$ cat config.mk
export PLATFORM = asap7
export DESIGN_NAME = regfile_wb_arbiter
export DESIGN_NICKNAME = d
export VERILOG_FILES = /design/src/rtl/regfile_wb_arbiter.sv
export SDC_FILE = /design/constraint.sdc
export NUM_CORES = 1
export LEC_CHECK = 0
export BUFFER_PORTS_ARGS = -buffer_cell BUFx2_ASAP7_75t_R
export CAP_MARGIN = 20
export CORE_MARGIN = 1.2
export CORE_UTILIZATION = 45
export CORNER = TC
export CTS_BUF_LIST = BUFx4_ASAP7_75t_R BUFx8_ASAP7_75t_R
export DETAILED_ROUTE_END_ITERATION = 16
export GPL_TIMING_DRIVEN = 0
export MAX_ROUTING_LAYER = M5
export PLACE_DENSITY = 0.66
export SYNTH_ARGS = -nofsm -noshare
export SYNTH_HDL_FRONTEND = slang
export SYNTH_SLANG_ARGS = --single-unit
$ cat constraint.sdc
# times in ps, capacitances in fF
create_clock -name clk -period 380 [get_ports clk]
set_clock_uncertainty 15 [all_clocks]
set_input_delay 19 -clock clk [delete_from_list [all_inputs] [get_ports clk]]
set_output_delay 19 -clock clk [all_outputs]
set_load 5 [all_outputs]
$ cat src/rtl/regfile_wb_arbiter.sv
`default_nettype none
// ============================================================================
// Module   : regfile_wb_arbiter
// Brief    : Writeback arbiter that drives the register-file write port.
//            It merges the single-cycle ALU path with a FIFO-buffered
//            load-return path. The ALU has priority, but an anti-starvation
//            counter limits how long loads can be held off. A pending-write
//            lookup is provided for the hazard unit.
// Revision : 1.0 - initial release
// ============================================================================
module regfile_wb_arbiter #(
  parameter int DATA_W     = 16,
  parameter int ADDR_W     = 4,
  parameter int Q_DEPTH    = 4,
  parameter int STARVE_MAX = 3
) (
  input  logic                       clk,
  input  logic                       rst,
  input  logic                       alu_valid,
  input  logic [ADDR_W-1:0]          alu_reg,
  input  logic [DATA_W-1:0]          alu_data,
  output logic                       alu_stall,
  input  logic                       ld_valid,
  output logic                       ld_ready,
  input  logic [ADDR_W-1:0]          ld_reg,
  input  logic [DATA_W-1:0]          ld_data,
  output logic                       wr_en,
  output logic [ADDR_W-1:0]          wr_reg,
  output logic [DATA_W-1:0]          wr_data,
  output logic [$clog2(Q_DEPTH):0]   q_count,
  output logic                       q_full,
  output logic                       q_empty,
  input  logic [ADDR_W-1:0]          chk_reg,
  output logic                       chk_pending
);

  localparam int PTR_W = $clog2(Q_DEPTH);
  localparam int CNT_W = PTR_W + 1;
  localparam int ST_W  = $clog2(STARVE_MAX + 1);

  logic [ADDR_W-1:0] slot_reg  [Q_DEPTH];
  logic [DATA_W-1:0] slot_data [Q_DEPTH];
  logic [PTR_W-1:0]  rd_ptr;
  logic [PTR_W-1:0]  wr_ptr;
  logic [CNT_W-1:0]  count;
  logic [ST_W-1:0]   starve_cnt;

  logic starve_hit;
  logic q_win;
  logic alu_win;
  logic push;
  logic pop;

  assign q_count  = count;
  assign q_full   = (count == CNT_W'(Q_DEPTH));
  assign q_empty  = (count == '0);
  // Readiness looks only at current occupancy, so a same-cycle pop never frees a slot early.
  assign ld_ready = !q_full;

  assign starve_hit = (starve_cnt == ST_W'(STARVE_MAX));
  // The queue can only win with entries already stored, so there is no push-to-pop bypass.
  assign q_win      = !q_empty && (!alu_valid || starve_hit);
  assign alu_win    = alu_valid && !q_win;
  assign alu_stall  = alu_valid && q_win;
  assign pop        = q_win;
  // A register-0 load completes its handshake but is discarded.
  assign push       = ld_valid && ld_ready && (ld_reg != '0);

  // Payload storage: stale slots are harmless because validity comes from the pointers.
  always_ff @(posedge clk) begin
    if (push) begin
      slot_reg[wr_ptr]  <= ld_reg;
      slot_data[wr_ptr] <= ld_data;
    end
  end

  // Circular FIFO pointers and occupancy count.
  always_ff @(posedge clk or negedge rst) begin
    if (!rst) begin
      rd_ptr <= '0;
      wr_ptr <= '0;
      count  <= '0;
    end else begin
      if (push) wr_ptr <= wr_ptr + PTR_W'(1);
      if (pop)  rd_ptr <= rd_ptr + PTR_W'(1);
      case ({push, pop})
        2'b10:   count <= count + CNT_W'(1);
        2'b01:   count <= count - CNT_W'(1);
        default: count <= count;
      endcase
    end
  end

  // Anti-starvation counter: count consecutive ALU wins while loads wait.
  always_ff @(posedge clk or negedge rst) begin
    if (!rst) begin
      starve_cnt <= '0;
    end else if (q_empty || q_win) begin
      starve_cnt <= '0;
    end else if (alu_win && !starve_hit) begin
      starve_cnt <= starve_cnt + ST_W'(1);
    end
  end

  // Registered write port: latch the winner, and hold reg/data when nobody writes.
  always_ff @(posedge clk or negedge rst) begin
    if (!rst) begin
      wr_en   <= 1'b0;
      wr_reg  <= '0;
      wr_data <= '0;
    end else begin
      wr_en <= q_win || (alu_win && (alu_reg != '0));
      if (q_win) begin
        wr_reg  <= slot_reg[rd_ptr];
        wr_data <= slot_data[rd_ptr];
      end else if (alu_win && (alu_reg != '0)) begin
        wr_reg  <= alu_reg;
        wr_data <= alu_data;
      end
    end
  end

  // Hazard lookup: OR of reg matches over occupied slots, including the one being popped.
  always_comb begin
    logic [PTR_W-1:0] offset;
    chk_pending = 1'b0;
    offset      = '0;
    for (int i = 0; i < Q_DEPTH; i++) begin
      offset = PTR_W'(i) - rd_ptr;
      if (({1'b0, offset} < count) && (slot_reg[i] == chk_reg)) begin
        chk_pending = 1'b1;
      end
    end
    if (chk_reg == '0) begin
      chk_pending = 1'b0;
    end
  end

endmodule
`default_nettype wire

==> results of run 1 <==
[how the worst max path moves through the flow]
stage / from / to / slack (ps) / depth (start not counted)
after floorplan: q_count[2] / slot_reg[0][0] / 90 / 6
after global placement: q_count[2] / slot_data[2][12] / 74 / 5
after detailed placement: q_count[2] / slot_data[2][11] / 70 / 5
after CTS: rd_ptr[0] / chk_pending / 8 / 7
after global routing: rd_ptr[0] / chk_pending / 2 / 7
final: rd_ptr[0] / chk_pending / 14 / 7
[area by class of cell]
cell class	count	area [µm²]	share of cell area
multi-input cells	393	38.84	0.3835
flip-flops and latches	110	34.70	0.3426
repair buffers	204	14.90	0.1471
plain buffers	48	3.995	0.03944
inverters	69	3.033	0.02994
well taps	98	2.858	0.02821
tie cells	30	1.312	0.01296
clock buffers	10	1.094	0.01080
clock inverters	6	0.5540	0.005470
[cells by family (layout without fill, tap and decap cells)]
group,Yosys count,after routing,synth area share
flops,110,110,0.4307
fa+ha+maj,2,2,0.003257
simple gates,194,194,0.2211
xor+xnor,22,22,0.04379
compound gates,175,175,0.2139
other cells,1,30,0.0005429
buf+inv,117,337,0.08668
[layout by cell type (no fill, tap or decap), types with 6 or more instances in the layout]
| cell | synthesis | final |
|---|---|---|
| BUFx6f | 6 | 6 |
| AO21x1 | 105 | 105 |
| XNOR2x2 | 14 | 14 |
| BUFx4 | 0 | 9 |
| XOR2x2 | 8 | 8 |
| OA21x2 | 22 | 22 |
| TIEHIx1 | 1 | 30 |
| DFFASRHQNx1 | 30 | 30 |
| AND2x2 | 8 | 8 |
| DFFHQNx1 | 80 | 80 |
| NOR2x1 | 62 | 62 |
| OR3x1 | 22 | 22 |
| AND4x1 | 37 | 37 |
| NAND2x1 | 47 | 47 |
| OA211x2 | 42 | 42 |
| INVx1 | 68 | 68 |
| BUFx2 | 41 | 242 |
[report_power, final]
part	leakage (nW)	internal [mW]	switching [mW]
Sequential	23.7	0.640	0.117
Clock	1.98	0.0604	0.119
Combinational	51.1	0.560	0.543
[per-stage QoR]
stage          worst slack (ps)  utilization  hold WS, ps  instance area, µm²
6_report                  14.45       0.5740        2.852               101.3
5_1_grt                   1.732       0.5740        2.105               101.3
4_1_cts                   8.232       0.5738        1.304               101.3
3_5_place_dp              70.49       0.5109        28.98               90.16
3_3_place_gp              73.66       0.5109        28.73               90.16
2_1_floorplan             89.75            -       -17.16               81.84
[tightest hold or removal path: stages]
cell and delay, ps:
BUFx2 15, BUFx3 17, BUFx2 25, OAI21x1 16
AOI211x1 12
[per-layer routing]
layer / GRT usage / up-vias / share of wire
M1: - / 2552 / -
M2: 0.2245 / 3512 / 0.39
M3: 0.1913 / 405 / 0.47
M4: 0.02598 / 50 / 0.12
M5: 0.02393 / 0 / 0.025
M6: - / 0 / 0
M7: - / - / 0
[timing repair]
action,in CTS,in global routing
hold buffers,127,0
gates resized for setup,1,1
hold endpoints to repair,133,0
gates cloned,0,0
endpoints found under the setup margin,1,1
setup buffers,2,0
pin swaps,0,0
==> metrics, run 1 <==
Fillers=about 940; top cells by instance count after synthesis=AO21x1 (105), DFFHQNx1 (80), INVx1 (68); RD Place Congestion=roughly 0.65; top-count cell post-synth=AO21x1; Ant. Diodes=0; pin count of the biggest net entering global routing=31; ys flop type=DFFHQNx1; Final Max Slew Viols=0; dpl cells=slightly above 800; NumNets Final=slightly above 900; Final Hold Viols=0; Mean Syn Cell Area=around 0.13 µm²; Clock Sinks=between 100 and 150; worst reg2reg setup slack=49 ps; Iter 0 DRT Violations=~150; Setup CP Type=flop to primary output; Tot GR Track Use=0.1244; area delta synth->final=25.71%; critical path required time=about 350 ps; crit path time final=around 370 ps; Final Cycle Share=0.9620; HP Start=alu_valid; share of cells above drive strength 1=0.4264; Fmax achieved=approximately 2.7 GHz; M4 wire len=between 200 and 250 µm; cell taking the most area after synthesis=DFFHQNx1; Clock Pin Slew Worst Setup and Hold Paths=around 32 ps; routed length on M3=roughly 900 µm; CP most frequent cell=AO21x1; first-pass GRT wire length=~3 mm; critical path cell sequence=BUFx2 > BUFx4f > AO21x1 > AO21x1 > AO21x1 > OA21x2 > BUFx2; via count=approximately 6500; die width=about 16 µm; die area=roughly 250 µm²; delay-heaviest family, CP=buffers and inverters; Yosys cell types=32; wl on M2=748 µm; total congestion overflow=0; DP HPWL=about 1.3 mm; CP peak stage delay=around 67 ps; outcome=finished clean; synthesized flop and latch total=110; final setup violation count=0; Hold Crit Class=primary input to flop; worst reg2reg path startpoint=q_count[2]; critical path launch point type=flop; CP max-delay cell=DFFASRHQNx1; worst slew pin tran=128.4 ps; CTS H-tree lvls=3; synthesized area=80.57 µm²; crit path capture type=primary output; r2r endpoint=slot_reg[0][0]; CP bufs+invs=3; fin cells=968; CTS buffer count=9; Detail Route Antenna Nets=0; max FFs per register=64; Slew headroom=0.5988; top cells by area, synth=DFFHQNx1 (29%), DFFASRHQNx1 (14%), AO21x1 (11%), NOR2x1 (6.7%), OA211x2 (6.1%); area share of the largest cell type after synthesis=0.2895; DRT Pass-1 Iters=4; vias per cell=between 6 and 7; R2R cell count=7; Design Power=2.039 mW; Async SR Flop Fraction=0.2727; Longest Clk Path Bufs=2; Lkg Pwr=about 77 nW; Residual DRC=0; chip height=between 15 and 20 µm; Hold Path Depth=5; CP max FO=10; routed length per instance=a little under 2 µm; number of global-route vias before repair=about 6000; worst skew pair latency=70 ps; # IOs=77; row cnt=49; cells after synthesis=~620; CTS tree=done; CTS root buf=BUFx4; IO buf count=75; Warnings, synthesis=1; worst path arrival time=about 330 ps; Seq/Total Area, Yosys=0.4307; Core Box Area=roughly 180 µm²; maxcap violations=0; PwrDens=just over 20000 mW/mm²; Worst Hold End=starve_cnt[1]; total wire length=a little under 2 mm; RSZ-0062 raised after global routing=false; Starting Density=0.4566; setup TNS=0 ps; peak supply drop=roughly 5.5 mV
(Power assumes the default switching activity.)
==> run 2: changes to the inputs <==
--- a/config.mk
+++ b/config.mk
@@ -7,7 +7,6 @@
 export LEC_CHECK = 0
 export BUFFER_PORTS_ARGS = -buffer_cell BUFx2_ASAP7_75t_R
 export CAP_MARGIN = 20
-export CORE_MARGIN = 1.2
 export CORE_UTILIZATION = 45
 export CORNER = TC
 export CTS_BUF_LIST = BUFx4_ASAP7_75t_R BUFx8_ASAP7_75t_R
@@ -15,6 +14,7 @@
 export GPL_TIMING_DRIVEN = 0
 export MAX_ROUTING_LAYER = M5
 export PLACE_DENSITY = 0.66
+export RECOVER_POWER = 50
 export SYNTH_ARGS = -nofsm -noshare
 export SYNTH_HDL_FRONTEND = slang
 export SYNTH_SLANG_ARGS = --single-unit
==> metrics, run 2 (synthesis gave the netlist of run 1 again) <==
outcome=finished clean; HP Start=alu_valid; final setup violation count=0 (unchanged); total congestion overflow=0 (unchanged); setup TNS=0 ps (unchanged); CTS root buf=BUFx4; crit path time final=364.5 ps (-1.038 ps); PwrDens=20010 mW/mm² (-0.60%); Clock Sinks=110 (unchanged); r2r endpoint=slot_data[2][13]; max FFs per register=64 (unchanged); CP most frequent cell=AO21x1; Setup CP Type=flop to primary output; CP max FO=10 (unchanged); maxcap violations=0 (unchanged); RSZ-0062 raised after global routing=false; peak supply drop=6.164 mV (+11%); Residual DRC=0 (unchanged); die width=15.38 µm (-2.5%); Clock Pin Slew Worst Setup and Hold Paths=32 ps (about the same); # IOs=77 (unchanged); worst skew pair latency=68 ps (about the same); CP peak stage delay=66 ps (about the same); via count=6465 (-0.83%); Slew headroom=0.6039 (+0.005123); Fmax achieved=2.743 GHz (+0.28%); IO buf count=75 (unchanged); most common cell after layout, fill and taps aside=BUFx2; worst reg2reg setup slack=43 ps (-5 ps); worst slew pin tran=126.8 ps (-1.639 ps); chip height=15.38 µm (-2.5%); critical path launch point type=flop; RD Place Congestion=0.6387 (-1.8%); CTS tree=done; multi-input combinational cell area=38.78 µm² (-0.15%); Tot GR Track Use=0.1305 (+0.006083); Lkg Pwr=76.27 nW (-0.62%); Starting Density=0.4566 (unchanged); worst reg2reg path startpoint=q_count[0]; Hold Crit Class=primary input to flop; Detail Route Antenna Nets=0 (unchanged); routed length per instance=1.981 µm (-0.36%); Hold Path Depth=5 (unchanged); total wire length=1.918 mm (-0.36%); Design Power=2.025 mW (-0.67%); die area=236.5 µm² (-5.0%); share of cells above drive strength 1=0.4264 (unchanged); row cnt=49 (unchanged); Worst Hold End=starve_cnt[1]; worst path arrival time=331 ps (about the same); register area=34.70 µm² (unchanged); CTS buffer count=9 (unchanged); critical path cell sequence=BUFx2 > BUFx4f > AO21x1 > AO21x1 > AO21x1 > OA21x2 > BUFx2; first-pass GRT wire length=2.959 mm (-1.5%); CP max-delay cell=DFFASRHQNx1; CTS H-tree lvls=3 (unchanged); number of global-route vias before repair=6067 (+0.45%); critical path required time=346 ps (about the same); Final Max Slew Viols=0 (unchanged); crit path capture type=primary output; Fillers=948 (+0.96%); area delta synth->final=25.62% (about the same); NumNets Final=913 (unchanged); pin count of the biggest net entering global routing=31 (unchanged); Ant. Diodes=0 (unchanged); R2R cell count=7 (unchanged); most frequent cells in the layout=BUFx2 (243), AO21x1 (105), DFFHQNx1 (80); Core Box Area=176.5 µm² (unchanged); vias per cell=6.679 (-0.83%); DRT Pass-1 Iters=4 (unchanged); Final Hold Viols=0 (unchanged); DP HPWL=1.341 mm (-0.31%); Longest Clk Path Bufs=2 (unchanged); Final Cycle Share=0.9592 (-0.002732); Iter 0 DRT Violations=129 (-15%)
==> run 2: cell count changes in the layout (fill, tap and decap cells not counted) <==
cell,before,now
AND2x2,8,9
AND2x4,1,0
BUFx2,242,243
BUFx6f,6,5
BUFx8,1,0
CKINVDCx5p33,0,1
INVx2,2,4
INVx5,2,0
==> run 2: layout make-up <==
class / instances / share of cell area
Clock buffer: 9 / 0.009075
Sequential cell: 110 / 0.3428
Clock inverter: 7 / 0.007779
Inverter: 69 / 0.02996
Buffer: 48 / 0.03875
Tap cell: 98 / 0.02823
Tie cell: 30 / 0.01296
Multi-Input combinational cell: 393 / 0.3832
Timing Repair Buffer: 204 / 0.1472
==> run 2: per-stage QoR <==
| step | cells | cell area, µm² | setup WS (ps) | hold slack (ps) | utilization |
|---|---|---|---|---|---|
| after floorplan | 650 | 81.84 | 89.75 | -17.16 | - |
| after global placement | 823 | 90.16 | 74.64 | 28.52 | 0.5109 |
| after detailed placement | 823 | 90.16 | 70.23 | 28.98 | 0.5109 |
| after CTS | 968 | 101.3 | 0.6952 | 1.920 | 0.5741 |
| after global routing | 968 | 101.2 | 3.871 | 0.4682 | 0.5736 |
| final | 968 | 101.2 | 15.49 | 3.774 | 0.5736 |
==> run 2: how the worst max path moves through the flow <==
stage                           from                to  depth (start not counted)
after floorplan           q_count[2]    slot_reg[0][0]                          6
after global placement    q_count[2]  slot_data[2][11]                          5
after detailed placement  q_count[2]  slot_data[2][12]                          5
after CTS                  rd_ptr[0]       chk_pending                          7
after global routing       rd_ptr[0]       chk_pending                          7
final                      rd_ptr[0]       chk_pending                          7
==> run 2: power breakdown <==
group          internal (mW)  switching, mW  total, mW
Combinational          0.556          0.544       1.10
Sequential             0.640          0.117      0.756
Clock                 0.0516          0.117      0.169
==> run 2: critical path, delay by kind of cell (launching register included) <==
family	cells	cell delay, ps
DFF	1	66
AOI/OAI and AO/OA	4	95
buffers and inverters	3	101
==> run 2: metal layers <==
metal	routed length (µm)	vias up	track usage
M3	908	389	0.2012
M7	0	-	-
M2	753	3473	0.2376
M1	-	2552	-
M5	51	0	0.02498
M6	0	0	-
M4	204	51	0.02402
==> run 2: what timing repair did <==
item / CTS / global route
setup endpoints to repair: 1 / 1
endpoints found under the hold margin: 133 / 0
hold buffers: 127 / 0
resized for setup: 0 / 2
setup buffers: 2 / 0
==> run 3: changes to the inputs <==
--- a/config.mk
+++ b/config.mk
@@ -7,13 +7,12 @@
 export LEC_CHECK = 0
 export BUFFER_PORTS_ARGS = -buffer_cell BUFx2_ASAP7_75t_R
 export CAP_MARGIN = 20
-export CORE_UTILIZATION = 45
+export CORE_UTILIZATION = 40
 export CORNER = TC
 export CTS_BUF_LIST = BUFx4_ASAP7_75t_R BUFx8_ASAP7_75t_R
 export DETAILED_ROUTE_END_ITERATION = 16
 export GPL_TIMING_DRIVEN = 0
 export MAX_ROUTING_LAYER = M5
-export PLACE_DENSITY = 0.66
 export RECOVER_POWER = 50
 export SYNTH_ARGS = -nofsm -noshare
 export SYNTH_HDL_FRONTEND = slang
==> metrics, run 3 (synthesis gave the netlist of run 1 again) <==
Starting Density=0.4056 (-0.05097); RD Place Congestion=0.5808 (-9.1%); critical path launch point type=flop; Iter 0 DRT Violations=131 (+1.6%); Placed Area=90.34 µm² (+0.19%); R2R cell count=7 (unchanged); die width=16.19 µm (+5.3%); Lkg Pwr=76.28 nW (about the same); Residual DRC=0 (unchanged); CP most frequent cell=AO21x1; Ant. Diodes=0 (unchanged); row cnt=52 (+6.1%); via count=6445 (-0.31%); worst path arrival time=335 ps (+5 ps); CTS H-tree lvls=3 (unchanged); most common cell after layout, fill and taps aside=BUFx2; RSZ-0062 raised after global routing=false; critical path cell sequence=BUFx2 > BUFx3 > AO21x1 > AO21x1 > AO21x1 > OA21x2 > BUFx2; setup TNS=0 ps (unchanged); DRT Pass-1 Iters=4 (unchanged); Fmax achieved=2.710 GHz (-1.2%); NumNets Final=913 (unchanged); Clock Pin Slew Worst Setup and Hold Paths=32 ps (about the same); Tot GR Track Use=0.1203 (-0.01021); CP max FO=10 (unchanged); IO buf count=75 (unchanged); DP HPWL=1.394 mm (+3.9%); Slew headroom=0.5844 (-0.01951); pin count of the biggest net entering global routing=31 (unchanged); worst slew pin tran=133.0 ps (+6.242 ps); total congestion overflow=0 (unchanged); CTS root buf=BUFx4; Final Cycle Share=0.9711 (+0.01187); peak supply drop=4.961 mV (-20%); number of global-route vias before repair=6157 (+1.5%); CP max-delay cell=DFFASRHQNx1; Fillers=1085 (+14%); routed length per instance=2.022 µm (+2.0%); critical path required time=346 ps (about the same); Detail Route Antenna Nets=0 (unchanged); Setup CP Type=flop to primary output; Hold Path Depth=5 (unchanged); most frequent cells in the layout=BUFx2 (243), AO21x1 (105), DFFHQNx1 (80); area delta synth->final=25.57% (about the same); Hold Crit Class=primary input to flop; chip height=16.19 µm (+5.3%); Longest Clk Path Bufs=2 (unchanged); fin area=101.2 µm² (about the same); Clock Sinks=110 (unchanged); CTS buffer count=9 (unchanged); final setup violation count=0 (unchanged); Core Box Area=198.6 µm² (+13%); outcome=finished clean; # IOs=77 (unchanged); vias per cell=6.617 (-0.92%); share of cells above drive strength 1=0.4264 (unchanged); PwrDens=20050 mW/mm² (+0.18%); total wire length=1.969 mm (+2.7%); die area=262.2 µm² (+11%); max FFs per register=64 (unchanged); first-pass GRT wire length=3.070 mm (+3.8%); CTS tree=done; Final Hold Viols=0 (unchanged); worst skew pair latency=68 ps (about the same); maxcap violations=0 (unchanged); crit path time final=369.0 ps (+4.512 ps); crit path capture type=primary output; CP peak stage delay=67 ps (about the same); Final Max Slew Viols=0 (unchanged)
[run 3: changes by cell type in the layout (fill, tap and decap cells not counted)]
cell	change
CKINVDCx5p33	-1
BUFx4f	-1
INVx4	+2
INVx3	+1
INVx2	-2
BUFx3	+1
[run 3: final cells by class]
cell class,count,area (µm²),area share
Timing Repair Buffer,204,14.90,0.1473
Sequential cell,110,34.70,0.3430
Clock inverter,7,0.5978,0.005909
Clock buffer,9,0.9185,0.009079
Buffer,48,3.893,0.03848
Tap cell,104,3.033,0.02998
Inverter,69,3.033,0.02998
Multi-Input combinational cell,393,38.78,0.3833
Tie cell,30,1.312,0.01297
[run 3: layer usage]
metal  track usage  wire length (µm)
M7               -                 0
M4         0.02361               189
M5         0.02467                49
M6               -                 0
M3          0.1836               929
M2          0.2183               801
[run 3: power by group]
group	leakage, nW	total (mW)	switching (mW)	internal (mW)
clock	1.76	0.171	0.119	0.0519
sequential	23.7	0.756	0.117	0.640
combinational	50.8	1.10	0.545	0.556
[run 3: final timing paths]
kind                            startpoint         endpoint  slack [ps]
max                              rd_ptr[0]      chk_pending          11
min                              alu_valid    starve_cnt[1]           1
max reg2reg                     q_count[0]  slot_data[0][5]          40
min reg2reg                slot_data[3][0]  slot_data[3][0]          49
max in group asynchronous              rst            wr_en         302
min in group asynchronous              rst    starve_cnt[0]           9
[run 3: repair_timing]
| action | CTS | global route |
|---|---|---|
| hold endpoints to repair | 133 | 0 |
| hold buffers | 127 | 0 |
| setup endpoints to repair | 1 | 0 |
| setup buffers | 2 | 0 |
| gates resized for setup | 1 | 0 |
[run 3: stage by stage]
stage	util	hold slack [ps]	power, mW	setup slack [ps]	std cells
final	0.5093	1.403	2.028	10.98	974
after global routing	0.5093	0.6767	2.098	1.158	974
after CTS	0.5100	0.2506	2.032	10.00	974
after detailed placement	0.4548	29.03	1.807	71.31	829
after global placement	0.4548	28.20	1.797	73.61	829
after floorplan	-	-17.16	1.623	89.75	650
[run 3: critical path, delay by kind of cell, from the launching register on]
family	cells	cell delay [ps]
compound gates	4	95
buf+inv	3	104
flops	1	67
